The PDK used here is ASAP7 with modified .lib files: the timing, capacitance and power values were changed, while the .lef, .gds and wire RC files are unchanged. All results below are for the modified .lib, and differ from what the original PDK gives.

===== src/rtl/uart_tx_if.sv =====
// uart_tx_if: request/serial-line bundle between a UART transmitter and its client
//   tx_start  client -> uart   request to send data_in
//   data_in   client -> uart   word to transmit (data_width bits)
//   tx_ready  uart -> client   high when a request is accepted (idle)
//   data_bit  uart -> line     serial output, idle high
//   busy      uart -> client   high while a frame is in progress
//   done      uart -> client   one-cycle pulse after the last stop bit
interface uart_tx_if #(
    parameter int data_width = 8
);
    logic                  tx_start;
    logic [data_width-1:0] data_in;
    logic                  tx_ready;
    logic                  data_bit;
    logic                  busy;
    logic                  done;

    modport master (
        output tx_start, data_in,
        input  tx_ready, data_bit, busy, done
    );

    modport slave (
        input  tx_start, data_in,
        output tx_ready, data_bit, busy, done
    );
endinterface


===== src/rtl/uart_tx.sv =====
// uart_tx: serial transmitter, start bit + LSB-first data + optional even parity + 1/2 stop bits
//   clk   system clock, rising edge
//   rst   asynchronous active-high reset
//   bus   uart_tx_if.slave: tx_start/data_in in, tx_ready/data_bit/busy/done out
module uart_tx #(
    parameter int data_width   = 8,
    parameter int CLKS_PER_BIT = 5208,
    parameter int PARITY_EN    = 0,
    parameter int STOP_BITS    = 1
) (
    input logic       clk,
    input logic       rst,
    uart_tx_if.slave  bus
);
    localparam int CW = CLKS_PER_BIT > 1 ? $clog2(CLKS_PER_BIT) : 1;
    localparam int BW = data_width > 1 ? $clog2(data_width) : 1;

    typedef enum logic [2:0] {
        IDLE, START_BIT, DATA_BITS, PARITY_BIT, STOP_BIT, DONE
    } state_t;

    state_t                r_state, w_state_nxt;
    logic [CW-1:0]         r_clk_cnt, w_clk_cnt_nxt, w_clk_cnt_inc;
    logic [BW-1:0]         r_bit_cnt, w_bit_cnt_nxt;
    logic                  r_stop_cnt, w_stop_cnt_nxt;
    logic [data_width-1:0] r_shift, w_shift_nxt;
    logic                  r_parity, w_parity_nxt;
    logic                  r_data_bit, w_data_bit_nxt;
    logic                  w_bit_end;

    assign w_bit_end     = r_clk_cnt == CW'(CLKS_PER_BIT - 1);
    assign w_clk_cnt_inc = w_bit_end ? '0 : r_clk_cnt + CW'(1);

    always_ff @(posedge clk or posedge rst) begin
        if (rst) begin
            r_state    <= IDLE;
            r_clk_cnt  <= '0;
            r_bit_cnt  <= '0;
            r_stop_cnt <= 1'b0;
            r_shift    <= '0;
            r_parity   <= 1'b0;
            r_data_bit <= 1'b1;
        end else begin
            r_state    <= w_state_nxt;
            r_clk_cnt  <= w_clk_cnt_nxt;
            r_bit_cnt  <= w_bit_cnt_nxt;
            r_stop_cnt <= w_stop_cnt_nxt;
            r_shift    <= w_shift_nxt;
            r_parity   <= w_parity_nxt;
            r_data_bit <= w_data_bit_nxt;
        end
    end

    always_comb begin
        w_state_nxt    = r_state;
        w_clk_cnt_nxt  = '0;
        w_bit_cnt_nxt  = r_bit_cnt;
        w_stop_cnt_nxt = r_stop_cnt;
        w_shift_nxt    = r_shift;
        w_parity_nxt   = r_parity;
        case (r_state)
            IDLE: begin
                if (bus.tx_start) begin
                    w_state_nxt    = START_BIT;
                    w_shift_nxt    = bus.data_in;
                    // parity is captured at latch time because the shifter is consumed
                    w_parity_nxt   = ^bus.data_in;
                    w_bit_cnt_nxt  = '0;
                    w_stop_cnt_nxt = 1'b0;
                end
            end
            START_BIT: begin
                w_clk_cnt_nxt = w_clk_cnt_inc;
                if (w_bit_end) w_state_nxt = DATA_BITS;
            end
            DATA_BITS: begin
                w_clk_cnt_nxt = w_clk_cnt_inc;
                if (w_bit_end) begin
                    if (r_bit_cnt == BW'(data_width - 1)) begin
                        w_state_nxt = (PARITY_EN != 0) ? PARITY_BIT : STOP_BIT;
                    end else begin
                        w_bit_cnt_nxt = r_bit_cnt + BW'(1);
                        w_shift_nxt   = r_shift >> 1;
                    end
                end
            end
            PARITY_BIT: begin
                w_clk_cnt_nxt = w_clk_cnt_inc;
                if (w_bit_end) w_state_nxt = STOP_BIT;
            end
            STOP_BIT: begin
                w_clk_cnt_nxt = w_clk_cnt_inc;
                if (w_bit_end) begin
                    if (r_stop_cnt == 1'(STOP_BITS - 1)) w_state_nxt = DONE;
                    else w_stop_cnt_nxt = 1'b1;
                end
            end
            DONE:    w_state_nxt = IDLE;
            default: w_state_nxt = IDLE;
        endcase
        // line level is registered from the next state so it changes together with the FSM
        w_data_bit_nxt = (w_state_nxt == START_BIT)  ? 1'b0 :
                         (w_state_nxt == DATA_BITS)  ? w_shift_nxt[0] :
                         (w_state_nxt == PARITY_BIT) ? w_parity_nxt : 1'b1;
    end

    assign bus.tx_ready = r_state == IDLE;
    assign bus.busy     = r_state != IDLE;
    assign bus.done     = r_state == DONE;
    assign bus.data_bit = r_data_bit;
endmodule


===== src/flat_wrapper.sv =====
// flat-port wrapper written by rule: the top's interface ports become plain ports
module uart_tx_flat 
#(
    parameter int data_width   = 8,
    parameter int CLKS_PER_BIT = 5208,
    parameter int PARITY_EN    = 0,
    parameter int STOP_BITS    = 1
)
  (clk, rst, bus_tx_start, bus_data_in, bus_tx_ready, bus_data_bit, bus_busy, bus_done);
  uart_tx_if #(.data_width(data_width)) bus_i ();
  input logic clk;
  input logic rst;
  input wire logic [$bits(bus_i.tx_start)-1:0] bus_tx_start;
  input wire logic [$bits(bus_i.data_in)-1:0] bus_data_in;
  output wire logic [$bits(bus_i.tx_ready)-1:0] bus_tx_ready;
  output wire logic [$bits(bus_i.data_bit)-1:0] bus_data_bit;
  output wire logic [$bits(bus_i.busy)-1:0] bus_busy;
  output wire logic [$bits(bus_i.done)-1:0] bus_done;
  assign bus_i.tx_start = bus_tx_start;
  assign bus_i.data_in = bus_data_in;
  assign bus_tx_ready = bus_i.tx_ready;
  assign bus_data_bit = bus_i.data_bit;
  assign bus_busy = bus_i.busy;
  assign bus_done = bus_i.done;
  uart_tx #(.data_width(data_width), .CLKS_PER_BIT(CLKS_PER_BIT), .PARITY_EN(PARITY_EN), .STOP_BITS(STOP_BITS)) u_core (.clk(clk), .rst(rst), .bus(bus_i));
endmodule

===== config.mk =====
export PLATFORM = asap7
export DESIGN_NAME = uart_tx_flat
export DESIGN_NICKNAME = d
export VERILOG_FILES = /design/src/rtl/uart_tx_if.sv /design/src/rtl/uart_tx.sv /design/src/flat_wrapper.sv
export SDC_FILE = /design/constraint.sdc
export NUM_CORES = 1
export LEC_CHECK = 0
export BUFFER_PORTS_ARGS = -buffer_cell BUFx2_ASAP7_75t_R
export CAP_MARGIN = 10
export CORE_AREA = 1.5 1.5 11 10.3
export CORNER = WC
export DETAILED_ROUTE_END_ITERATION = 8
export DIE_AREA = 0 0 12.5 11.8
export MAX_ROUTING_LAYER = M5
export PLACE_DENSITY = 0.53
export SYNTH_ARGS = -nofsm -noshare
export SYNTH_HDL_FRONTEND = slang
export SYNTH_SLANG_ARGS = --single-unit
export WC_NLDM_LIB_FILES = /design/modified/asap7sc7p5t_AO_RVT_SS_nldm_211120.lib /design/modified/asap7sc7p5t_INVBUF_RVT_SS_nldm_220122.lib /design/modified/asap7sc7p5t_OA_RVT_SS_nldm_211120.lib /design/modified/asap7sc7p5t_SIMPLE_RVT_SS_nldm_211120.lib /design/modified/asap7sc7p5t_SEQ_RVT_SS_nldm_220123.lib

===== constraint.sdc =====
# times in ps, capacitances in fF
create_clock -name clk -period 620 [get_ports clk]
set_input_delay 124 -clock clk [delete_from_list [all_inputs] [get_ports clk]]
set_output_delay 124 -clock clk [all_outputs]
set_load 5 [all_outputs]

===== asap7_excerpts/config.mk =====
# Excerpt of asap7/config.mk
# A value set with ?= is a default, which the design's own settings replace.
export DONT_USE_CELLS          = *x1p*_ASAP7* *xp*_ASAP7*
export DONT_USE_CELLS          += SDF* ICG*
export MIN_ROUTING_LAYER       ?= M2
export MIN_CLK_ROUTING_LAYER   ?= M4
export MAX_ROUTING_LAYER       ?= M7

===== asap7_excerpts/tech.lef =====
# Excerpt of asap7/lef/asap7_tech_1x_201209.lef
LAYER M2
  TYPE ROUTING ;
  DIRECTION HORIZONTAL ;
  WIDTH 0.018 ;
  PITCH 0.045 0.036 ;
END M2
LAYER M3
  TYPE ROUTING ;
  DIRECTION VERTICAL ;
  PITCH 0.036 ;
  WIDTH 0.018 ;
END M3
LAYER M4
  TYPE ROUTING ;
  DIRECTION HORIZONTAL ;
  PITCH 0.048 ;
  WIDTH 0.024 ;
END M4
LAYER M5
  TYPE ROUTING ;
  DIRECTION VERTICAL ;
  PITCH 0.048 ;
  WIDTH 0.024 ;
END M5
LAYER M6
  TYPE ROUTING ;
  DIRECTION HORIZONTAL ;
  PITCH 0.064 ;
  WIDTH 0.032 ;
END M6
LAYER M7
  TYPE ROUTING ;
  DIRECTION VERTICAL ;
  PITCH 0.064 ;
  WIDTH 0.032 ;
  TYPE ROUTING ;
  DIRECTION VERTICAL ;
END M7
# Excerpt of asap7/lef/asap7sc7p5t_28_R_1x_220121a.lef
SITE asap7sc7p5t
  CLASS CORE ;
  SIZE 0.054 BY 0.270 ;
END asap7sc7p5t

===== asap7_excerpts/setRC.tcl =====
# Excerpt of asap7/setRC.tcl
# kohm/um and fF/um, for estimates until the routed wires are extracted.
set_layer_rc -layer M2 -resistance 4.62311E-02 -capacitance 1.84542E-01
set_layer_rc -layer M3 -resistance 3.63251E-02 -capacitance 1.53955E-01
set_layer_rc -layer M4 -resistance 2.03083E-02 -capacitance 1.89434E-01
set_layer_rc -layer M5 -resistance 1.93005E-02 -capacitance 1.71593E-01
set_layer_rc -layer M6 -resistance 1.18619E-02 -capacitance 1.76146E-01
set_layer_rc -layer M7 -resistance 1.25311E-02 -capacitance 1.47030E-01
set_wire_rc -signal -resistance 3.23151E-02 -capacitance 1.73323E-01
set_wire_rc -clock -resistance 5.13971E-02 -capacitance 1.44549E-01

===== asap7_excerpts/modified/cells.lib =====
/* modified .lib: these are not the original PDK's values */
/* Excerpt of the modified library that the flow read. Cells: for some kinds of gate, the type with
   the most total area after synthesis of run 1. Some cells of the worst setup path after synthesis
   of run 1 are included. Some of that path's arcs have their delay table, with only the index
   points near the path's slews and loads. Where several tables fit an arc's edges, the slowest sets
   its delay; tables that set no delay on this path are left out. The other tables are samples, cut
   to their first index points. Units and nominal conditions, the same in each file, are given once.
   Other cells, attributes and tables are omitted. */
/* /design/modified/asap7sc7p5t_AO_RVT_SS_nldm_211120.lib (modified) */
library (asap7sc7p5t_AO_RVT_SS_nldm_211120) {
  delay_model : table_lookup;
  capacitive_load_unit (1,ff);
  leakage_power_unit : "1pW";
  time_unit : "1ps";
  voltage_unit : "1V";
  nom_voltage : 0.63;
  lu_table_template (delay_template_7x7_x1) {
    variable_1 : input_net_transition;
    variable_2 : total_output_net_capacitance;
  }
  cell (AO32x1_ASAP7_75t_R) {
    area : 0.11664;
    leakage_power () {
      value : 3750.22;
    }
    pin (Y) {
      direction : output;
      function : "(A1 * A2 * A3) + (B1 * B2)";
      max_capacitance : 46.08;
      timing () {
        related_pin : "A1";
        timing_sense : positive_unate;
        timing_type : combinational;
        cell_rise (delay_template_7x7_x1) {
          index_1 ("5, 10");
          index_2 ("0.72, 1.44, 2.88");
          values ( \
            "29.1819, 34.4856, 43.7562", \
            "30.4095, 35.7268, 44.9659" \
          );
        }
      }
    }
    pin (A1) {
      direction : input;
      capacitance : 0.476318;
      rise_capacitance : 0.473388;
      fall_capacitance : 0.476318;
    }
    pin (A2) {
      direction : input;
      capacitance : 0.390511;
      rise_capacitance : 0.390511;
      fall_capacitance : 0.387775;
    }
    pin (A3) {
      direction : input;
      capacitance : 0.439777;
      rise_capacitance : 0.439777;
      fall_capacitance : 0.435881;
    }
    pin (B1) {
      direction : input;
      capacitance : 0.4237;
      rise_capacitance : 0.4237;
      fall_capacitance : 0.42346;
    }
    pin (B2) {
      direction : input;
      capacitance : 0.380556;
      rise_capacitance : 0.380556;
      fall_capacitance : 0.376282;
    }
  }
}
/* /design/modified/asap7sc7p5t_INVBUF_RVT_SS_nldm_220122.lib (modified) */
library (asap7sc7p5t_INVBUF_RVT_SS_nldm_211120) {
  lu_table_template (delay_template_7x7_x1) {
    variable_1 : input_net_transition;
    variable_2 : total_output_net_capacitance;
  }
  cell (BUFx2_ASAP7_75t_R) {
    area : 0.0729;
    leakage_power () {
      value : 4677.03;
    }
    pin (Y) {
      direction : output;
      function : "A";
      max_capacitance : 92.16;
      timing () {
        related_pin : "A";
        timing_sense : positive_unate;
        timing_type : combinational;
        cell_rise (delay_template_7x7_x1) {
          index_1 ("5, 10, 20");
          index_2 ("1.44, 2.88, 5.76");
          values ( \
            "27.336, 33.2694, 44.0892", \
            "29.4607, 35.4207, 46.1292", \
            "33.4846, 39.3908, 50.2207" \
          );
        }
      }
    }
    pin (A) {
      direction : input;
      capacitance : 0.52676;
      rise_capacitance : 0.52676;
      fall_capacitance : 0.52663;
    }
  }
  cell (INVx1_ASAP7_75t_R) {
    area : 0.04374;
    leakage_power () {
      value : 1492.1;
    }
    pin (Y) {
      direction : output;
      function : "!A";
      max_capacitance : 46.08;
      timing () {
        related_pin : "A";
        timing_sense : negative_unate;
        timing_type : combinational;
        cell_rise (delay_template_7x7_x1) {
          index_1 ("5, 10");
          index_2 ("0.72, 1.44, 2.88");
          values ( \
            "14.7053, 21.6425, 35.3405", \
            "17.3241, 24.3091, 38.0228" \
          );
        }
      }
    }
    pin (A) {
      direction : input;
      capacitance : 0.54404;
      rise_capacitance : 0.54404;
      fall_capacitance : 0.543425;
    }
  }
}
/* /design/modified/asap7sc7p5t_OA_RVT_SS_nldm_211120.lib (modified) */
library (asap7sc7p5t_OA_RVT_SS_nldm_211120) {
  lu_table_template (delay_template_7x7_x1) {
    variable_1 : input_net_transition;
    variable_2 : total_output_net_capacitance;
  }
  cell (OAI21x1_ASAP7_75t_R) {
    area : 0.11664;
    leakage_power () {
      value : 2902;
    }
    pin (Y) {
      direction : output;
      function : "(!A1 * !A2) + (!B)";
      max_capacitance : 46.08;
      timing () {
        related_pin : "A1";
        timing_sense : negative_unate;
        timing_type : combinational;
        cell_rise (delay_template_7x7_x1) {
          index_1 ("5, 10, 20");
          index_2 ("0.72, 1.44");
          values ( \
            "14.8099, 19.3925", \
            "16.1924, 20.7534", \
            "19.1574, 23.7298" \
          );
        }
      }
    }
    pin (A1) {
      direction : input;
      capacitance : 0.956263;
      rise_capacitance : 0.956263;
      fall_capacitance : 0.947186;
    }
    pin (A2) {
      direction : input;
      capacitance : 0.813161;
      rise_capacitance : 0.813161;
      fall_capacitance : 0.811424;
    }
    pin (B) {
      direction : input;
      capacitance : 1.08583;
      rise_capacitance : 1.08498;
      fall_capacitance : 1.08583;
    }
  }
}
/* /design/modified/asap7sc7p5t_SIMPLE_RVT_SS_nldm_211120.lib (modified) */
library (asap7sc7p5t_SIMPLE_RVT_SS_nldm_211120) {
  lu_table_template (delay_template_7x7_x1) {
    variable_1 : input_net_transition;
    variable_2 : total_output_net_capacitance;
  }
  power_lut_template (power_template_7x7_x1) {
    variable_1 : input_transition_time;
    variable_2 : total_output_net_capacitance;
  }
  cell (AND2x2_ASAP7_75t_R) {
    area : 0.08748;
    pin (Y) {
      direction : output;
      function : "(A * B)";
      max_capacitance : 92.16;
      timing () {
        related_pin : "B";
        timing_sense : positive_unate;
        timing_type : combinational;
        cell_rise (delay_template_7x7_x1) {
          index_1 ("10, 20, 40");
          index_2 ("1.44, 2.88");
          values ( \
            "40.9062, 48.7475", \
            "45.3501, 53.1699", \
            "54.0332, 61.8211" \
          );
        }
      }
    }
    pin (A) {
      direction : input;
      capacitance : 0.380372;
      rise_capacitance : 0.380372;
      fall_capacitance : 0.371581;
    }
    pin (B) {
      direction : input;
      capacitance : 0.41683;
      rise_capacitance : 0.416405;
      fall_capacitance : 0.41683;
    }
  }
  cell (AND3x1_ASAP7_75t_R) {
    area : 0.08748;
    leakage_power () {
      value : 3166.38;
    }
    pin (Y) {
      direction : output;
      function : "(A * B * C)";
      max_capacitance : 46.08;
      internal_power () {
        related_pin : "C";
        rise_power (power_template_7x7_x1) {
          index_1 ("5, 10, 20");
          index_2 ("0.72, 1.44, 2.88");
          values ( \
            "0.0985406, 0.102202, 0.105968", \
            "0.0961889, 0.0997694, 0.103531", \
            "0.0929131, 0.0962669, 0.0999475" \
          );
        }
      }
    }
    pin (A) {
      direction : input;
      capacitance : 0.466368;
      rise_capacitance : 0.464989;
      fall_capacitance : 0.466368;
    }
    pin (B) {
      direction : input;
      capacitance : 0.434463;
      rise_capacitance : 0.434463;
      fall_capacitance : 0.426686;
    }
    pin (C) {
      direction : input;
      capacitance : 0.433792;
      rise_capacitance : 0.433792;
      fall_capacitance : 0.424512;
    }
  }
  cell (NAND2x1_ASAP7_75t_R) {
    area : 0.08748;
    leakage_power () {
      value : 1774.63;
    }
    pin (Y) {
      direction : output;
      function : "(!A) + (!B)";
      max_capacitance : 46.08;
      timing () {
        related_pin : "A";
        timing_sense : negative_unate;
        timing_type : combinational;
        cell_rise (delay_template_7x7_x1) {
          index_1 ("5, 10, 20");
          index_2 ("0.72, 1.44");
          values ( \
            "22.6443, 29.8245", \
            "25.1316, 32.3734", \
            "30.4833, 37.6812" \
          );
        }
      }
    }
    pin (A) {
      direction : input;
      capacitance : 0.906401;
      rise_capacitance : 0.906401;
      fall_capacitance : 0.874572;
    }
    pin (B) {
      direction : input;
      capacitance : 0.905955;
      rise_capacitance : 0.905865;
      fall_capacitance : 0.905955;
    }
  }
  cell (NOR3x1_ASAP7_75t_R) {
    area : 0.16038;
    leakage_power () {
      value : 3848.45;
    }
    pin (Y) {
      direction : output;
      function : "(!A * !B * !C)";
      max_capacitance : 46.08;
      timing () {
        related_pin : "A";
        timing_sense : negative_unate;
        timing_type : combinational;
        cell_rise (delay_template_7x7_x1) {
          index_1 ("5, 10, 20");
          index_2 ("0.72, 1.44, 2.88");
          values ( \
            "19.7327, 26.5705, 39.8666", \
            "21.246, 28.1579, 41.5261", \
            "24.9389, 31.659, 45.1753" \
          );
        }
      }
    }
    pin (A) {
      direction : input;
      capacitance : 1.03879;
      rise_capacitance : 1.03879;
      fall_capacitance : 1.03484;
    }
    pin (B) {
      direction : input;
      capacitance : 1.00695;
      rise_capacitance : 0.97676;
      fall_capacitance : 1.00695;
    }
    pin (C) {
      direction : input;
      capacitance : 0.969049;
      rise_capacitance : 0.932946;
      fall_capacitance : 0.969049;
    }
  }
  cell (OR3x1_ASAP7_75t_R) {
    area : 0.08748;
    leakage_power () {
      value : 1394.02;
    }
    pin (Y) {
      direction : output;
      function : "(A) + (B) + (C)";
      max_capacitance : 46.08;
    }
    pin (A) {
      direction : input;
      capacitance : 0.488769;
      rise_capacitance : 0.488769;
      fall_capacitance : 0.488111;
    }
    pin (B) {
      direction : input;
      capacitance : 0.454704;
      rise_capacitance : 0.448835;
      fall_capacitance : 0.454704;
    }
    pin (C) {
      direction : input;
      capacitance : 0.455167;
      rise_capacitance : 0.447216;
      fall_capacitance : 0.455167;
    }
  }
  cell (OR4x2_ASAP7_75t_R) {
    area : 0.11664;
    pin (Y) {
      direction : output;
      function : "(A) + (B) + (C) + (D)";
      max_capacitance : 92.16;
      timing () {
        related_pin : "D";
        timing_sense : positive_unate;
        timing_type : combinational;
        cell_fall (delay_template_7x7_x1) {
          index_1 ("40, 80");
          index_2 ("1.44, 2.88");
          values ( \
            "85.0318, 93.1641", \
            "91.4375, 99.5748" \
          );
        }
      }
    }
    pin (A) {
      direction : input;
      capacitance : 0.49164;
      rise_capacitance : 0.49164;
      fall_capacitance : 0.48909;
    }
    pin (B) {
      direction : input;
      capacitance : 0.451914;
      rise_capacitance : 0.446784;
      fall_capacitance : 0.451914;
    }
    pin (C) {
      direction : input;
      capacitance : 0.449802;
      rise_capacitance : 0.443753;
      fall_capacitance : 0.449802;
    }
    pin (D) {
      direction : input;
      capacitance : 0.465724;
      rise_capacitance : 0.457407;
      fall_capacitance : 0.465724;
    }
  }
  cell (OR5x2_ASAP7_75t_R) {
    area : 0.13122;
    pin (Y) {
      direction : output;
      function : "(A) + (B) + (C) + (D) + (E)";
      max_capacitance : 92.16;
      timing () {
        related_pin : "A";
        timing_sense : positive_unate;
        timing_type : combinational;
        cell_fall (delay_template_7x7_x1) {
          index_1 ("80, 160");
          index_2 ("2.88, 5.76");
          values ( \
            "109.626, 123.537", \
            "129.546, 143.744" \
          );
        }
      }
    }
    pin (A) {
      direction : input;
      capacitance : 0.429316;
      rise_capacitance : 0.429316;
      fall_capacitance : 0.423071;
    }
    pin (B) {
      direction : input;
      capacitance : 0.384545;
      rise_capacitance : 0.381367;
      fall_capacitance : 0.384545;
    }
    pin (C) {
      direction : input;
      capacitance : 0.383075;
      rise_capacitance : 0.378103;
      fall_capacitance : 0.383075;
    }
    pin (D) {
      direction : input;
      capacitance : 0.385161;
      rise_capacitance : 0.378477;
      fall_capacitance : 0.385161;
    }
    pin (E) {
      direction : input;
      capacitance : 0.418764;
      rise_capacitance : 0.409969;
      fall_capacitance : 0.418764;
    }
  }
  cell (TIEHIx1_ASAP7_75t_R) {
    area : 0.04374;
    leakage_power () {
      value : 1.35422;
    }
    pin (H) {
      direction : output;
      function : "1";
    }
  }
  cell (XNOR2x2_ASAP7_75t_R) {
    area : 0.16038;
    leakage_power () {
      value : 5871.13;
    }
    pin (Y) {
      direction : output;
      function : "(A * B) + (!A * !B)";
      max_capacitance : 92.16;
      internal_power () {
        related_pin : "B";
        when : "!A";
        rise_power (power_template_7x7_x1) {
          index_1 ("5, 10, 20");
          index_2 ("1.44, 2.88, 5.76");
          values ( \
            "0.417496, 0.423453, 0.429219", \
            "0.413676, 0.419507, 0.425295", \
            "0.409907, 0.415773, 0.421589" \
          );
        }
      }
    }
    pin (A) {
      direction : input;
      capacitance : 0.75784;
      rise_capacitance : 0.757157;
      fall_capacitance : 0.75784;
    }
    pin (B) {
      direction : input;
      capacitance : 0.721384;
      rise_capacitance : 0.721384;
      fall_capacitance : 0.649864;
    }
  }
  cell (XOR2x2_ASAP7_75t_R) {
    area : 0.16038;
    pin (Y) {
      direction : output;
      function : "(A * !B) + (!A * B)";
      max_capacitance : 92.16;
      timing () {
        related_pin : "B";
        timing_sense : negative_unate;
        timing_type : combinational;
        when : "A";
        cell_rise (delay_template_7x7_x1) {
          index_1 ("40, 80");
          index_2 ("1.44, 2.88, 5.76");
          values ( \
            "56.9366, 62.6049, 72.406", \
            "66.3461, 72.0001, 81.8181" \
          );
        }
      }
    }
    pin (A) {
      direction : input;
      capacitance : 0.711694;
      rise_capacitance : 0.658146;
      fall_capacitance : 0.711694;
    }
    pin (B) {
      direction : input;
      capacitance : 0.756971;
      rise_capacitance : 0.756971;
      fall_capacitance : 0.750248;
    }
  }
}
/* /design/modified/asap7sc7p5t_SEQ_RVT_SS_nldm_220123.lib (modified) */
library (asap7sc7p5t_SEQ_RVT_SS_nldm_220123) {
  lu_table_template (delay_template_7x7) {
    variable_1 : input_net_transition;
    variable_2 : total_output_net_capacitance;
  }
  power_lut_template (passive_power_template_7x1) {
    variable_1 : input_transition_time;
  }
  cell (DFFASRHQNx1_ASAP7_75t_R) {
    area : 0.37908;
    leakage_power () {
      value : 5886.45;
    }
    pin (QN) {
      direction : output;
      function : "IQN";
      max_capacitance : 46.08;
      timing () {
        related_pin : "CLK";
        timing_sense : non_unate;
        timing_type : rising_edge;
        cell_fall (delay_template_7x7) {
          index_1 ("5, 10");
          index_2 ("1.44, 2.88, 5.76");
          values ( \
            "136.342, 157.919, 189.155", \
            "139.158, 160.74, 191.955" \
          );
        }
      }
    }
    pin (CLK) {
      direction : input;
      capacitance : 0.420963;
      rise_capacitance : 0.420963;
      fall_capacitance : 0.420394;
      internal_power () {
        when : "(!D * !RESETN * !SETN * !QN)";
        rise_power (passive_power_template_7x1) {
          index_1 ("5, 10, 20");
          values ( \
            "0.278071, 0.276012, 0.27275" \
          );
        }
      }
    }
    pin (D) {
      direction : input;
      capacitance : 0.511977;
      rise_capacitance : 0.511977;
      fall_capacitance : 0.506042;
    }
    pin (RESETN) {
      direction : input;
      capacitance : 0.682904;
      rise_capacitance : 0.682904;
      fall_capacitance : 0.680034;
    }
    pin (SETN) {
      direction : input;
      capacitance : 0.995618;
      rise_capacitance : 0.995618;
      fall_capacitance : 0.995123;
    }
    ff (IQN,IQNN) {
      clear : "!SETN";
      clocked_on : "CLK";
      next_state : "!D";
      preset : "!RESETN";
    }
  }
}

(results with the modified .lib)
**Word-level counts from Yosys, hierarchy flattened**

Index checks and enable logic that the tools add are counted.

- Logic and storage cells: 59
- Bits of input ports: 11
- Bits in registers: 30
- Output and inout bits: 4

- Reductions and logical operators: 8
- Add/sub/neg operators: 2
- Multiplexer cells: 27
- Equality and inequality tests: 14

Operator list:

| operator | number |
|---|---|
| $mux 3 | 10 |
| $mux 13 | 2 |
| $mux 8 | 3 |
| $pmux 8 s2 | 1 |
| $pmux 3 s5 | 1 |
| $add 13x1->13 const B | 1 |
| $eq 13x13->1 const B | 1 |
| $eq 3x2->1 const B | 4 |
| $eq 3x3->1 const B | 3 |
| $mux 1 | 8 |
| $reduce_xor 8->1 | 1 |
| $eq 3x1->1 const B | 2 |
| $pmux 3 s2 | 1 |
| $ne 2x1->1 const B | 2 |
| $ne 2x2->1 const B | 2 |
| $reduce_and 4->1 | 1 |
| $reduce_bool 2->1 | 2 |
| $reduce_or 4->1 | 1 |
| $add 3x1->3 const B | 1 |
| $logic_not 3->1 | 1 |
| $reduce_and 3->1 | 1 |
| $reduce_bool 3->1 | 1 |
| $pmux 1 s2 | 1 |

**Depth between registers and ports, before layout**

Gate-level depths: netlist of run 1.

- Depth in word-level cells: 8
- Gate-level depth with buffers: 7
- Gate-level depth less buffers: 6

**Worst setup path before layout of run 1**

OpenSTA, ideal clock, no wires.

- Kind: register -> register
- Start: register u_core.r_clk_cnt[0]
- End: register u_core.r_clk_cnt[11]
- Path buffers: 0
- Period minus slack after synthesis: 605.3 ps
- Cell stages (with the launch flop): 6
- Data arrival time: 551.3 ps
- Library setup time: 53.9 ps
- Data required time: 566.1 ps
- Slack: 14.7 ps
- Cell sequence: DFFASRHQNx1 -> OR5x2 -> OR4x2 -> OR4x2 -> XOR2x2 -> AND2x2

- Word-level cells in the longest chain between the ends: 3
- Elaborated cells on any way between the ends: 4
- Those cells by class: add/sub (1); eq/ne (1); mux (2)

Ends and longest elaborated chain:

| element | line | RTL |
|---|---|---|
| from (decl) | uart_tx.sv:23 | `logic [CW-1:0] r_clk_cnt, w_clk_cnt_nxt, w_clk_cnt_inc;` |
| from (signal assigned) | uart_tx.sv:45 | `r_clk_cnt <= w_clk_cnt_nxt;` |
| $add 13x1->13 or $eq 13x13->1 (tied branches) | uart_tx.sv:32, uart_tx.sv:31 |  |
| $mux 13 * | uart_tx.sv:32 | `assign w_clk_cnt_inc = w_bit_end ? '0 : r_clk_cnt + CW'(1);` |
| $mux 13 * | uart_tx.sv:61 | `case (r_state)` |
| named net u_core.w_clk_cnt_nxt[11] | uart_tx.sv:23 |  |

Mark *: on every way through the listed nets, which the timed path passes. The rest lies on a longest branch.
A chain may end at the register's enable or synchronous reset.

**Worst setup path after layout of run 1**

- Start: register u_core.r_clk_cnt[3]
- End: register u_core.r_clk_cnt[11]

Same word-level chain as after synthesis.

**Use of the excerpt's cells after synthesis of run 1**

Instances and area:

| cell | number | area (um^2) |
|---|---|---|
| DFFASRHQNx1 | 29 | 10.993 |
| AND3x1 | 15 | 1.312 |
| XNOR2x2 | 8 | 1.283 |
| NAND2x1 | 13 | 1.137 |
| INVx1 | 20 | 0.875 |
| AO32x1 | 7 | 0.816 |
| AND2x2 | 9 | 0.787 |
| OR3x1 | 8 | 0.700 |
| XOR2x2 | 4 | 0.642 |
| OAI21x1 | 5 | 0.583 |
| NOR3x1 | 3 | 0.481 |
| BUFx2 | 5 | 0.364 |
| OR4x2 | 2 | 0.233 |
| OR5x2 | 1 | 0.131 |
| TIEHIx1 | 1 | 0.044 |
| types not in the excerpt (15) | 33 | 3.470 |
| total | 163 | 23.853 |

**Worst setup path after synthesis of run 1, arc by arc**

OpenSTA, ideal clock, no wires.

- Kind: register -> register
- Launch clock arrival: 0.0 ps

Arc by arc:

| cell | arc | transitions | input transition (ps) | load (fF) | cell delay (ps) |
|---|---|---|---|---|---|
| DFFASRHQNx1 | CLK to QN | rise to fall | 0.0 | 3.37 | 160.4 |
| OR5x2 | A to Y | fall to fall | 98.3 | 2.91 | 114.3 |
| OR4x2 | D to Y | fall to fall | 46.9 | 2.69 | 93.2 |
| OR4x2 | D to Y | fall to fall | 40.1 | 2.79 | 92.7 |
| XOR2x2 | B to Y | fall to rise | 40.5 | 0.42 | 53.0 |
| AND2x2 | B to Y | rise to rise | 14.2 | 0.51 | 37.7 |

- Data arrival time: 551.3 ps
- Data required time: 566.1 ps
- Slack: 14.7 ps

(results with the modified .lib)
==> impl_results.md, run 1 <==
* CP required at roughly 670 ps
* Slowest CP cell: DFFASRHQNx1
* Synthesized flop and latch total at 29
* Sw Share at 0.242
* Reg-to-reg endpoint: u_core.r_clk_cnt[11]
* Crit path time final at 603 ps
* Max stage delay on crit path at 182 ps
* Clk buf depth at 2
* Fin crit share at 0.972
* Fmax at 1.66 GHz
* Final nets at 237
* Avg WL per Cell at 1.41 µm
* Crit path DAT at 653 ps
* Post-Syn Area at 23.9 µm²
* CP top delay family: simple AND/OR/NAND/NOR gates
* GPL Wtd Cong at roughly 0.56
* CTS clk-pin slew, worst paths at 54 ps
* Worst path most repeated cell: OR4x2
* Setup crit start: u_core.r_clk_cnt[3]
* Final TNS setup at 0 ps
* WHS at ~27 ps
* Layout area overhead at 25.2%
* Final Total Pwr at ~150 µW
* Status: finished clean
* NetSw at between 30 and 40 µW
* Hold Violations, Final at 0
* Final WL at 409 µm
* IO Count at 15
* P_int at 110 µW
* Worst VDD drop at 1.14 mV
* Clock group share of total power at 0.306
* Hpwl dp at 318 µm
* R2R cell count at 5
* Clock skew at 8.98 ps
* Fraction of layout cells with a size suffix above 1 at 0.348
* Yosys warns at 1
* Mapped Cells at 163
* Async SR Flop Fraction at 1.00
* LEAKAGE at 562 nW
* CTS buffer count at 5
* Post-route ant nets at 0
* Clock latency on the worst-skew pair at 86 ps
* Post-synth cell types at 30
* Final max-slew violation count at 0
* Core box area at approximately 82 µm²
* Routed length on M2 at 181 µm
* RSZ-0062 raised after global routing: no
* WL M3 at 181 µm
* CP endpoint kind: flop
* Via count at approximately 1600
* CTS tree: built
* R2R setup slack at between 15 and 20 ps
* DRC at 0
* Mean Syn Cell Area at 0.146 µm²
* Top_reg_cell synth: DFFASRHQNx1
* Final Cell Area at 29.9 µm²
* CP Cell Sequence: OR5x2 > OR4x2 > OR4x2 > XOR2x2 > AND2x2
* Vias per cell at 5.51
* Levels on crit path at 5
* Max layer used: M5
* Die area at 148 µm²
* Initial core utilization at 0.292
* R2r startpoint: u_core.r_clk_cnt[3]
* Reg power frac at 0.421
* Slew of the pin with the lowest slew margin at 145 ps
* Commonest non-fill, non-tap cells in the layout: BUFx2 (38), DFFASRHQNx1 (29), TIEHIx1 (29)
* Startpoint types: flop
* Worst setup endpoint: u_core.r_clk_cnt[11]
* Gr usage total at 0.0474
* Vias in the first global route at 1541
* 1st-pass router iterations at 3
* Final setup fails at 0
* Max_cap viols at 0
* Die Y at 11.8 µm
* H-tree levels at 2
* Commonest non-fill, non-tap cell in the layout: BUFx2
* Die Width at 12.5 µm
* Row count at 32
* Combinational power share at 0.273
* WL M4 at approximately 34 µm
* Root Buffer: BUFx2
* First-pass GRT wire length at around 700 µm
* PortBufs at 14
* GRT overflow at 0
* CP max FO at 5
* Hold Buf Count CTS at 0
* Clock sink count at 29
* Max-slew headroom at 0.548
* Seq/Total Area, Yosys at 0.461
* Kind of critical path: reg2reg
* Pin count of the biggest net entering global routing at 20
* Antenna cell count at 0
* Initial DRC count at 29
* Layout Utilization at 0.366
* Worst path bufs/invs at 0
* Placed cell areas at 28.7 µm²
* Cell Pwr Density at approximately 4900 nW/µm²
* HP Class: in2async
-- power groups by stage --
stage | sequential, mW | combinational [mW] | clock [mW]
global placement | 0.0628 | 0.0367 | 0
finish | 0.0612 | 0.0396 | 0.0445
CTS | 0.0614 | 0.0372 | 0.0451
floorplan | 0.0637 | 0.0278 | 0
global route | 0.0618 | 0.0418 | 0.0465
detailed placement | 0.0629 | 0.0368 | 0
-- cell usage after synthesis (3+ instances only) --
cell         count  area (µm²)
AO32x1           7       0.816
INVx1           20       0.875
OR2x2            3       0.262
AO21x1           7       0.612
NOR3x1           3       0.481
AND2x2           9       0.787
XOR2x2           4       0.642
AND3x1          15        1.31
BUFx2            5       0.365
OR4x1            3       0.306
NAND2x1         13        1.14
AND4x1           3       0.306
OR3x1            8       0.700
DFFASRHQNx1     29        11.0
OAI21x1          5       0.583
XNOR2x2          8        1.28
NOR2x1           3       0.262
-- how the worst min path moves through the flow --
stage | start | end | slack, ps | depth (start not counted)
detailed placement | u_core.r_bit_cnt[2] | u_core.r_bit_cnt[2] | 134 | 1
finish | rst | u_core.r_clk_cnt[0] | 27 | 2
global placement | u_core.r_bit_cnt[2] | u_core.r_bit_cnt[2] | 136 | 1
CTS | rst | u_core.r_clk_cnt[0] | 27 | 2
floorplan | u_core.r_bit_cnt[2] | u_core.r_bit_cnt[2] | 127 | 1
global route | rst | u_core.r_clk_cnt[0] | 23 | 2
-- per-layer routing --
layer,up-vias,global-route usage
M7,-,-
M6,0,-
M5,0,0.0102
M4,12,0.0176
M3,53,0.0630
M2,893,0.0892
M1,646,-
-- worst register-to-register path: stages, from the launching register on --
cell and delay [ps]:
DFFASRHQNx1 182, OR5x2 109, OR4x2 93, OR4x2 94, XOR2x2 54, AND2x2 37
-- state kept, by name (all words and copies together) (netlist names) --
| register | flops |
|---|---|
| u_core.bus.data_bit | 1 |
| u_core.r_bit_cnt | 3 |
| u_core.r_clk_cnt | 13 |
| u_core.r_parity | 1 |
| u_core.r_shift | 8 |
| u_core.r_state | 3 |
-- cell type report --
class                      instances  area, µm²
clock buffer                       7      0.773
tap                               64       1.87
clock inverter                     1     0.0875
timing repair buffer              34       2.49
multi-input combinational        107       11.5
fill                             417       51.8
inverter                          20      0.889
sequential                        29       11.0
tie                               29       1.27
-- through the flow --
stage / setup WS, ps / cells
floorplan: 14.7 / 191
global placement: 23.6 / 279
detailed placement: 19.8 / 279
CTS: 2.77 / 288
global route: 0.686 / 291
finish: 17.2 / 291
-- what timing repair did --
item                                    4_1_cts  5_1_grt
resized for setup                             0        2
gates cloned                                  0        0
endpoints found under the setup margin        1        3
setup buffers                                 1        3
-- logic make-up after synthesis --
kind of cell	synth area share
buffers and inverters	0.0556
other	0.00183
XOR/XNOR	0.0880
AND/OR/NAND/NOR	0.290
flip-flops	0.461
AO/OA/AOI/OAI	0.103
Power figures use the tool's default switching activity.
==> run 2: changes to the inputs <==
RECOVER_POWER = 50   (was unset)
(results with the modified .lib)
==> impl_results.md, run 2 (synthesized netlist as in run 1, its figures left out) <==
* Crit path time final at 603 ps (unchanged)
* Commonest non-fill, non-tap cell in the layout: BUFx2
* CTS buffer count at 5 (unchanged)
* Fmax at 1.66 GHz (unchanged)
* Row count at 32 (unchanged)
* Avg WL per Cell at 1.41 µm (unchanged)
* LEAKAGE at 561 nW (-0.13%)
* Kind of critical path: reg2reg
* Non-filler cells, final at 291 (unchanged)
* 1st-pass router iterations at 3 (unchanged)
* Hold Crit Depth at 2
* First-pass GRT wire length at 692 µm (unchanged)
* Crit path DAT at 653 ps (about the same)
* Antenna cell count at 0 (unchanged)
* Fraction of layout cells with a size suffix above 1 at 0.344 (-0.00441)
* Clock group share of total power at 0.306 (about the same)
* Reg power frac at 0.421 (about the same)
* Slew of the pin with the lowest slew margin at 210 ps (+65.8 ps)
* WHS at 51.7 ps (+25.0 ps)
* Clock skew at 8.98 ps (unchanged)
* Cell Pwr Density at 4870 nW/µm² (about the same)
* Multi-input gate area at 11.5 µm² (unchanged)
* Worst VDD drop at 1.14 mV (about the same)
* Commonest non-fill, non-tap cells in the layout: BUFx2 (38), DFFASRHQNx1 (29), TIEHIx1 (29)
* Top flop regs: u_core.r_clk_cnt: 13 flops, u_core.r_shift: 8 flops
* Die area at 148 µm² (unchanged)
* Final TNS setup at 0 ps (unchanged)
* Hpwl dp at 318 µm (unchanged)
* FF/Latch Area at 11.0 µm² (unchanged)
* CP endpoint kind: flop
* Reg-to-reg endpoint: u_core.r_clk_cnt[11]
* Via count at 1604 (unchanged)
* WHS Endpoint: u_core.r_shift[7]
* Gr usage total at 0.0474 (unchanged)
* Final setup fails at 0 (unchanged)
* Clk buf depth at 2 (unchanged)
* Root Buffer: BUFx2
* CTS clk-pin slew, worst paths at 54 ps (about the same)
* R2R setup slack at 17 ps (about the same)
* GPL Wtd Cong at 0.555 (unchanged)
* CP max FO at 5 (unchanged)
* Max-slew headroom at 0.342 (-0.206)
* Hold Buf Count CTS at 0 (unchanged)
* Final max-slew violation count at 0 (unchanged)
* Final WL at 409 µm (unchanged)
* Top reg by flops: u_core.r_clk_cnt
* Initial DRC count at 29 (unchanged)
* R2R cell count at 5 (unchanged)
* Clock sink count at 29 (unchanged)
* CTS tree: built
* Max stage delay on crit path at 182 ps (about the same)
* HP Class: in2reg
* H-tree levels at 2 (unchanged)
* Clock latency on the worst-skew pair at 86 ps (about the same)
* Worst path most repeated cell: OR4x2
* Fin crit share at 0.972 (unchanged)
* CP required at 670 ps (about the same)
* DRC at 0 (unchanged)
* R2r startpoint: u_core.r_clk_cnt[3]
* Die Width at 12.5 µm (unchanged)
* Initial core utilization at 0.292 (unchanged)
* Combinational power share at 0.273 (about the same)
* Slowest CP cell: DFFASRHQNx1
* Hold Crit Start: bus_data_in[7]
* Vias in the first global route at 1541 (unchanged)
* Setup crit start: u_core.r_clk_cnt[3]
* Post-route ant nets at 0 (unchanged)
* PortBufs at 14 (unchanged)
* Fill cell count at 416 (-0.24%)
* Die Y at 11.8 µm (unchanged)
* Max FFs per register at 13 (unchanged)
* Vias per cell at 5.51 (unchanged)
* Hold Violations, Final at 0 (unchanged)
* Pin count of the biggest net entering global routing at 20 (unchanged)
* Status: finished clean
* CP Cell Sequence: OR5x2 > OR4x2 > OR4x2 > XOR2x2 > AND2x2
* RSZ-0062 raised after global routing: no
* Core box area at 81.6 µm² (unchanged)
* GRT overflow at 0 (unchanged)
* Startpoint types: flop
* Sw Share at 0.242 (about the same)
* Placed Cells at 279 (unchanged)
* P_int at 110 µW (about the same)
* Layout area overhead at 25.2% (about the same)
* IO Count at 15 (unchanged)
* Final nets at 237 (unchanged)
* Max_cap viols at 0 (unchanged)
* NetSw at 35.2 µW (about the same)
==> run 2: what timing repair did <==
item                                    CTS  global route
endpoints found under the setup margin    1             3
endpoints found under the hold margin     0             0
gates resized for setup                   0             2
setup buffers                             1             3
==> run 2: per-layer routing <==
metal,wire length (µm),vias to the layer above,track usage,share of wire
M3,181,53,0.0630,0.44
M5,12,0,0.0102,0.029
M6,0,0,-,0
M7,0,-,-,0
M2,181,893,0.0892,0.44
M4,34,12,0.0176,0.083
M1,-,646,-,-
==> run 2: power by group through the flow <==
| stage | clock, mW | combinational (mW) | sequential [mW] |
|---|---|---|---|
| 2_1_floorplan | 0 | 0.0278 | 0.0637 |
| 3_3_place_gp | 0 | 0.0367 | 0.0628 |
| 3_5_place_dp | 0 | 0.0368 | 0.0629 |
| 4_1_cts | 0.0451 | 0.0372 | 0.0614 |
| 5_1_grt | 0.0465 | 0.0417 | 0.0618 |
| 6_report | 0.0445 | 0.0396 | 0.0612 |
==> run 2: critical path, delay by kind of cell, from the launching register on <==
| family | cells | cell delay (ps) |
|---|---|---|
| and+or+nand+nor | 4 | 333 |
| xor gates and xnor gates | 1 | 53 |
| DFF | 1 | 182 |
==> run 2: area by class of cell <==
| class | instances | area share |
|---|---|---|
| clock buffers | 7 | 0.0259 |
| clock inverters | 1 | 0.00293 |
| inverters | 20 | 0.0293 |
| multi-input cells | 107 | 0.385 |
| flip-flops and latches | 29 | 0.368 |
| well taps | 64 | 0.0625 |
| tie cells | 29 | 0.0425 |
| repair buffers | 34 | 0.0835 |
==> run 2: worst max path at each step <==
stage / endpoint / slack, ps
4_1_cts: bus_tx_ready / 3
2_1_floorplan: u_core.r_clk_cnt[11] / 15
5_1_grt: u_core.r_bit_cnt[0] / 0.7
6_report: u_core.r_clk_cnt[11] / 17
3_3_place_gp: u_core.r_clk_cnt[11] / 24
3_5_place_dp: u_core.r_bit_cnt[0] / 20
==> run 2: through the flow <==
step | setup WS, ps | power, mW | utilization | cell area (µm²)
floorplan | 14.7 | 0.0915 | - | 25.1
global placement | 23.6 | 0.0995 | 0.351 | 28.7
detailed placement | 19.8 | 0.0997 | 0.351 | 28.7
CTS | 2.77 | 0.144 | 0.363 | 29.6
global route | 0.686 | 0.150 | 0.366 | 29.9
finish | 17.2 | 0.145 | 0.366 | 29.9
==> run 3: changes to the inputs <==
--- a/config.mk
+++ b/config.mk
@@ -11,2 +11,3 @@
 export CORNER = WC
+export CTS_CLUSTER_SIZE = 8
 export DETAILED_ROUTE_END_ITERATION = 8
@@ -16,2 +17,3 @@
 export RECOVER_POWER = 50
+export SETUP_SLACK_MARGIN = 40.0
 export SYNTH_ARGS = -nofsm -noshare
--- a/constraint.sdc
+++ b/constraint.sdc
@@ -4,2 +4,2 @@
 set_output_delay 124 -clock clk [all_outputs]
-set_load 5 [all_outputs]
+set_load 1 [all_outputs]
(results with the modified .lib)
==> impl_results.md, run 3 (synthesized netlist as in run 1, its figures left out) <==
* Status: complete, but fails checks
* Failing checks: slew limit
* Die Y at 11.8 µm (unchanged)
* Startpoint types: flop
* Pin count of the biggest net entering global routing at 19 (-5.0%)
* Hpwl dp at 325 µm (+2.4%)
* Max stage delay on crit path at 152 ps (-30 ps)
* HP Class: in2reg
* Clock latency on the worst-skew pair at 88 ps (+2 ps)
* Commonest non-fill, non-tap cell in the layout: BUFx2
* Worst path bufs/invs at 1 (+1)
* Post-route ant nets at 0 (unchanged)
* Hold Crit Start: bus_data_in[7]
* Placed cell areas at 29.1 µm² (+1.5%)
* Crit path time final at 597 ps (-5.43 ps)
* Reg power frac at 0.406 (-0.015)
* WL M3 at 185 µm (+2.2%)
* Clock group share of total power at 0.297 (-0.009)
* Hold Crit Depth at 2 (unchanged)
* Gr usage total at 0.0495 (+0.00206)
* Reg-to-reg endpoint: u_core.r_clk_cnt[11]
* PortBufs at 14 (unchanged)
* Hold Violations, Final at 0 (unchanged)
* H-tree levels at 2 (unchanged)
* Vias per cell at 5.60 (+1.6%)
* Final Total Pwr at 150 µW (+2.9%)
* Top flop regs: u_core.r_clk_cnt: 13 flops, u_core.r_shift: 8 flops
* Clk buf depth at 2 (unchanged)
* Root Buffer: BUFx2
* First-pass GRT wire length at 717 µm (+3.6%)
* Multi-input gate area at 11.6 µm² (+1.0%)
* GPL Wtd Cong at 0.535 (-3.6%)
* Final WL at 427 µm (+4.4%)
* Routed length on M2 at 210 µm (+16%)
* Row count at 32 (unchanged)
* Fill cell count at 438 (+5.3%)
* 1st-pass router iterations at 2 (-1)
* Avg WL per Cell at 1.40 µm (about the same)
* Final TNS setup at 0 ps (unchanged)
* Initial core utilization at 0.292 (unchanged)
* CTS clk-pin slew, worst paths at 58 ps (+4 ps)
* Commonest non-fill, non-tap cells in the layout: BUFx2 (46), DFFASRHQNx1 (29), TIEHIx1 (29)
* Layout Utilization at 0.380 (+0.0141)
* Clock skew at 11.0 ps (+2.00 ps)
* CP max FO at 5 (unchanged)
* CP endpoint kind: flop
* Worst VDD drop at 1.22 mV (+6.8%)
* Die area at 148 µm² (unchanged)
* IO Count at 15 (unchanged)
* Final max-slew violation count at 19 (+19)
* Worst path most repeated cell: OR4x2
* FF/Latch Area at 11.0 µm² (unchanged)
* Initial DRC count at 49 (+69%)
* R2r startpoint: u_core.r_clk_cnt[0]
* Final nets at 250 (+5.5%)
* Hold Buf Count CTS at 0 (unchanged)
* Fin crit share at 0.964 (-0.00876)
* WL M4 at 20 µm (-41%)
* Max FFs per register at 13 (unchanged)
* Final Cell Area at 31.0 µm² (+3.9%)
* Die Width at 12.5 µm (unchanged)
* Kind of critical path: reg2reg
* R2R cell count at 6 (+1)
* CTS buffer count at 5 (unchanged)
* Final setup fails at 0 (unchanged)
* DRC at 0 (unchanged)
* NetSw at 35.2 µW (about the same)
* Slowest CP cell: DFFASRHQNx1
* Fraction of layout cells with a size suffix above 1 at 0.388 (+0.0439)
* Combinational power share at 0.297 (+0.024)
* GRT overflow at 0 (unchanged)
* Cell Pwr Density at 4820 nW/µm² (-0.91%)
* CTS tree: built
* Max-slew headroom at -0.0920 (-0.434)
* LEAKAGE at 626 nW (+12%)
* R2R setup slack at 23 ps (+5 ps)
* Clock sink count at 29 (unchanged)
* CP top delay family: simple AND/OR/NAND/NOR gates
* Core box area at 81.6 µm² (unchanged)
* Slew of the pin with the lowest slew margin at 349 ps (+139 ps)
* Max_cap viols at 0 (unchanged)
* Fmax at 1.67 GHz (+0.91%)
* Antenna cell count at 0 (unchanged)
* WHS Endpoint: u_core.r_shift[7]
* CP Cell Sequence: BUFx3 > OR5x2 > OR4x2 > OR4x2 > XOR2x2 > AND2x4
* RSZ-0062 raised after global routing: yes
* Crit path DAT at 645 ps (-8 ps)
* Top reg by flops: u_core.r_clk_cnt
* P_int at 114 µW (+3.8%)
* Via count at 1702 (+6.1%)
* Vias in the first global route at 1559 (+1.2%)
* CP required at 667 ps (-2 ps)
* Layout area overhead at 30.0%
* Sw Share at 0.235 (-0.00670)
-- run 3: stage by stage --
| stage | std cells | hold slack, ps | worst slack, ps |
|---|---|---|---|
| 2_1_floorplan | 191 | 127 | 21.7 |
| 3_3_place_gp | 284 | 133 | 20.5 |
| 3_5_place_dp | 284 | 134 | 18.1 |
| 4_1_cts | 298 | 43.7 | 19.2 |
| 5_1_grt | 304 | 36.4 | 12.0 |
| 6_report | 304 | 45.3 | 22.6 |
-- run 3: timing repair --
action | in CTS | in global routing
pin swaps | 1 | 3
setup buffers | 6 | 6
endpoints found under the setup margin | 15 | 17
resized for setup | 5 | 5
-- run 3: power groups by stage --
stage	clock (mW)	sequential (mW)	combinational (mW)
after floorplan	0	0.0637	0.0272
after global placement	0	0.0622	0.0379
after detailed placement	0	0.0623	0.0379
after CTS	0.0450	0.0609	0.0406
after global routing	0.0469	0.0613	0.0465
final	0.0444	0.0608	0.0444
-- run 3: cell type report --
type / count / area share
multi-input combinational: 107 / 0.375
sequential: 29 / 0.354
timing repair buffer: 47 / 0.113
tap: 64 / 0.0602
tie: 29 / 0.0409
inverter: 20 / 0.0287
clock buffer: 7 / 0.0249
clock inverter: 1 / 0.00282
-- run 3: worst max-delay path by stage --
stage                        startpoint                   end  slack (ps)  cells after the start
global placement    u_core.r_clk_cnt[0]  u_core.r_clk_cnt[11]          20                      6
CTS                 u_core.r_clk_cnt[2]  u_core.r_clk_cnt[11]          19                      6
global route        u_core.r_clk_cnt[1]  u_core.r_clk_cnt[11]          12                      6
floorplan           u_core.r_clk_cnt[0]  u_core.r_clk_cnt[11]          22                      5
detailed placement  u_core.r_clk_cnt[0]  u_core.r_clk_cnt[11]          18                      6
finish              u_core.r_clk_cnt[0]  u_core.r_clk_cnt[11]          23                      6
-- run 3: per-layer routing --
layer / share of wire / vias up / GRT usage
M1: - / 672 / -
M4: 0.047 / 9 / 0.0168
M7: 0 / - / -
M6: 0 / 0 / -
M5: 0.023 / 0 / 0.0104
M3: 0.43 / 52 / 0.0649
M2: 0.49 / 969 / 0.0957
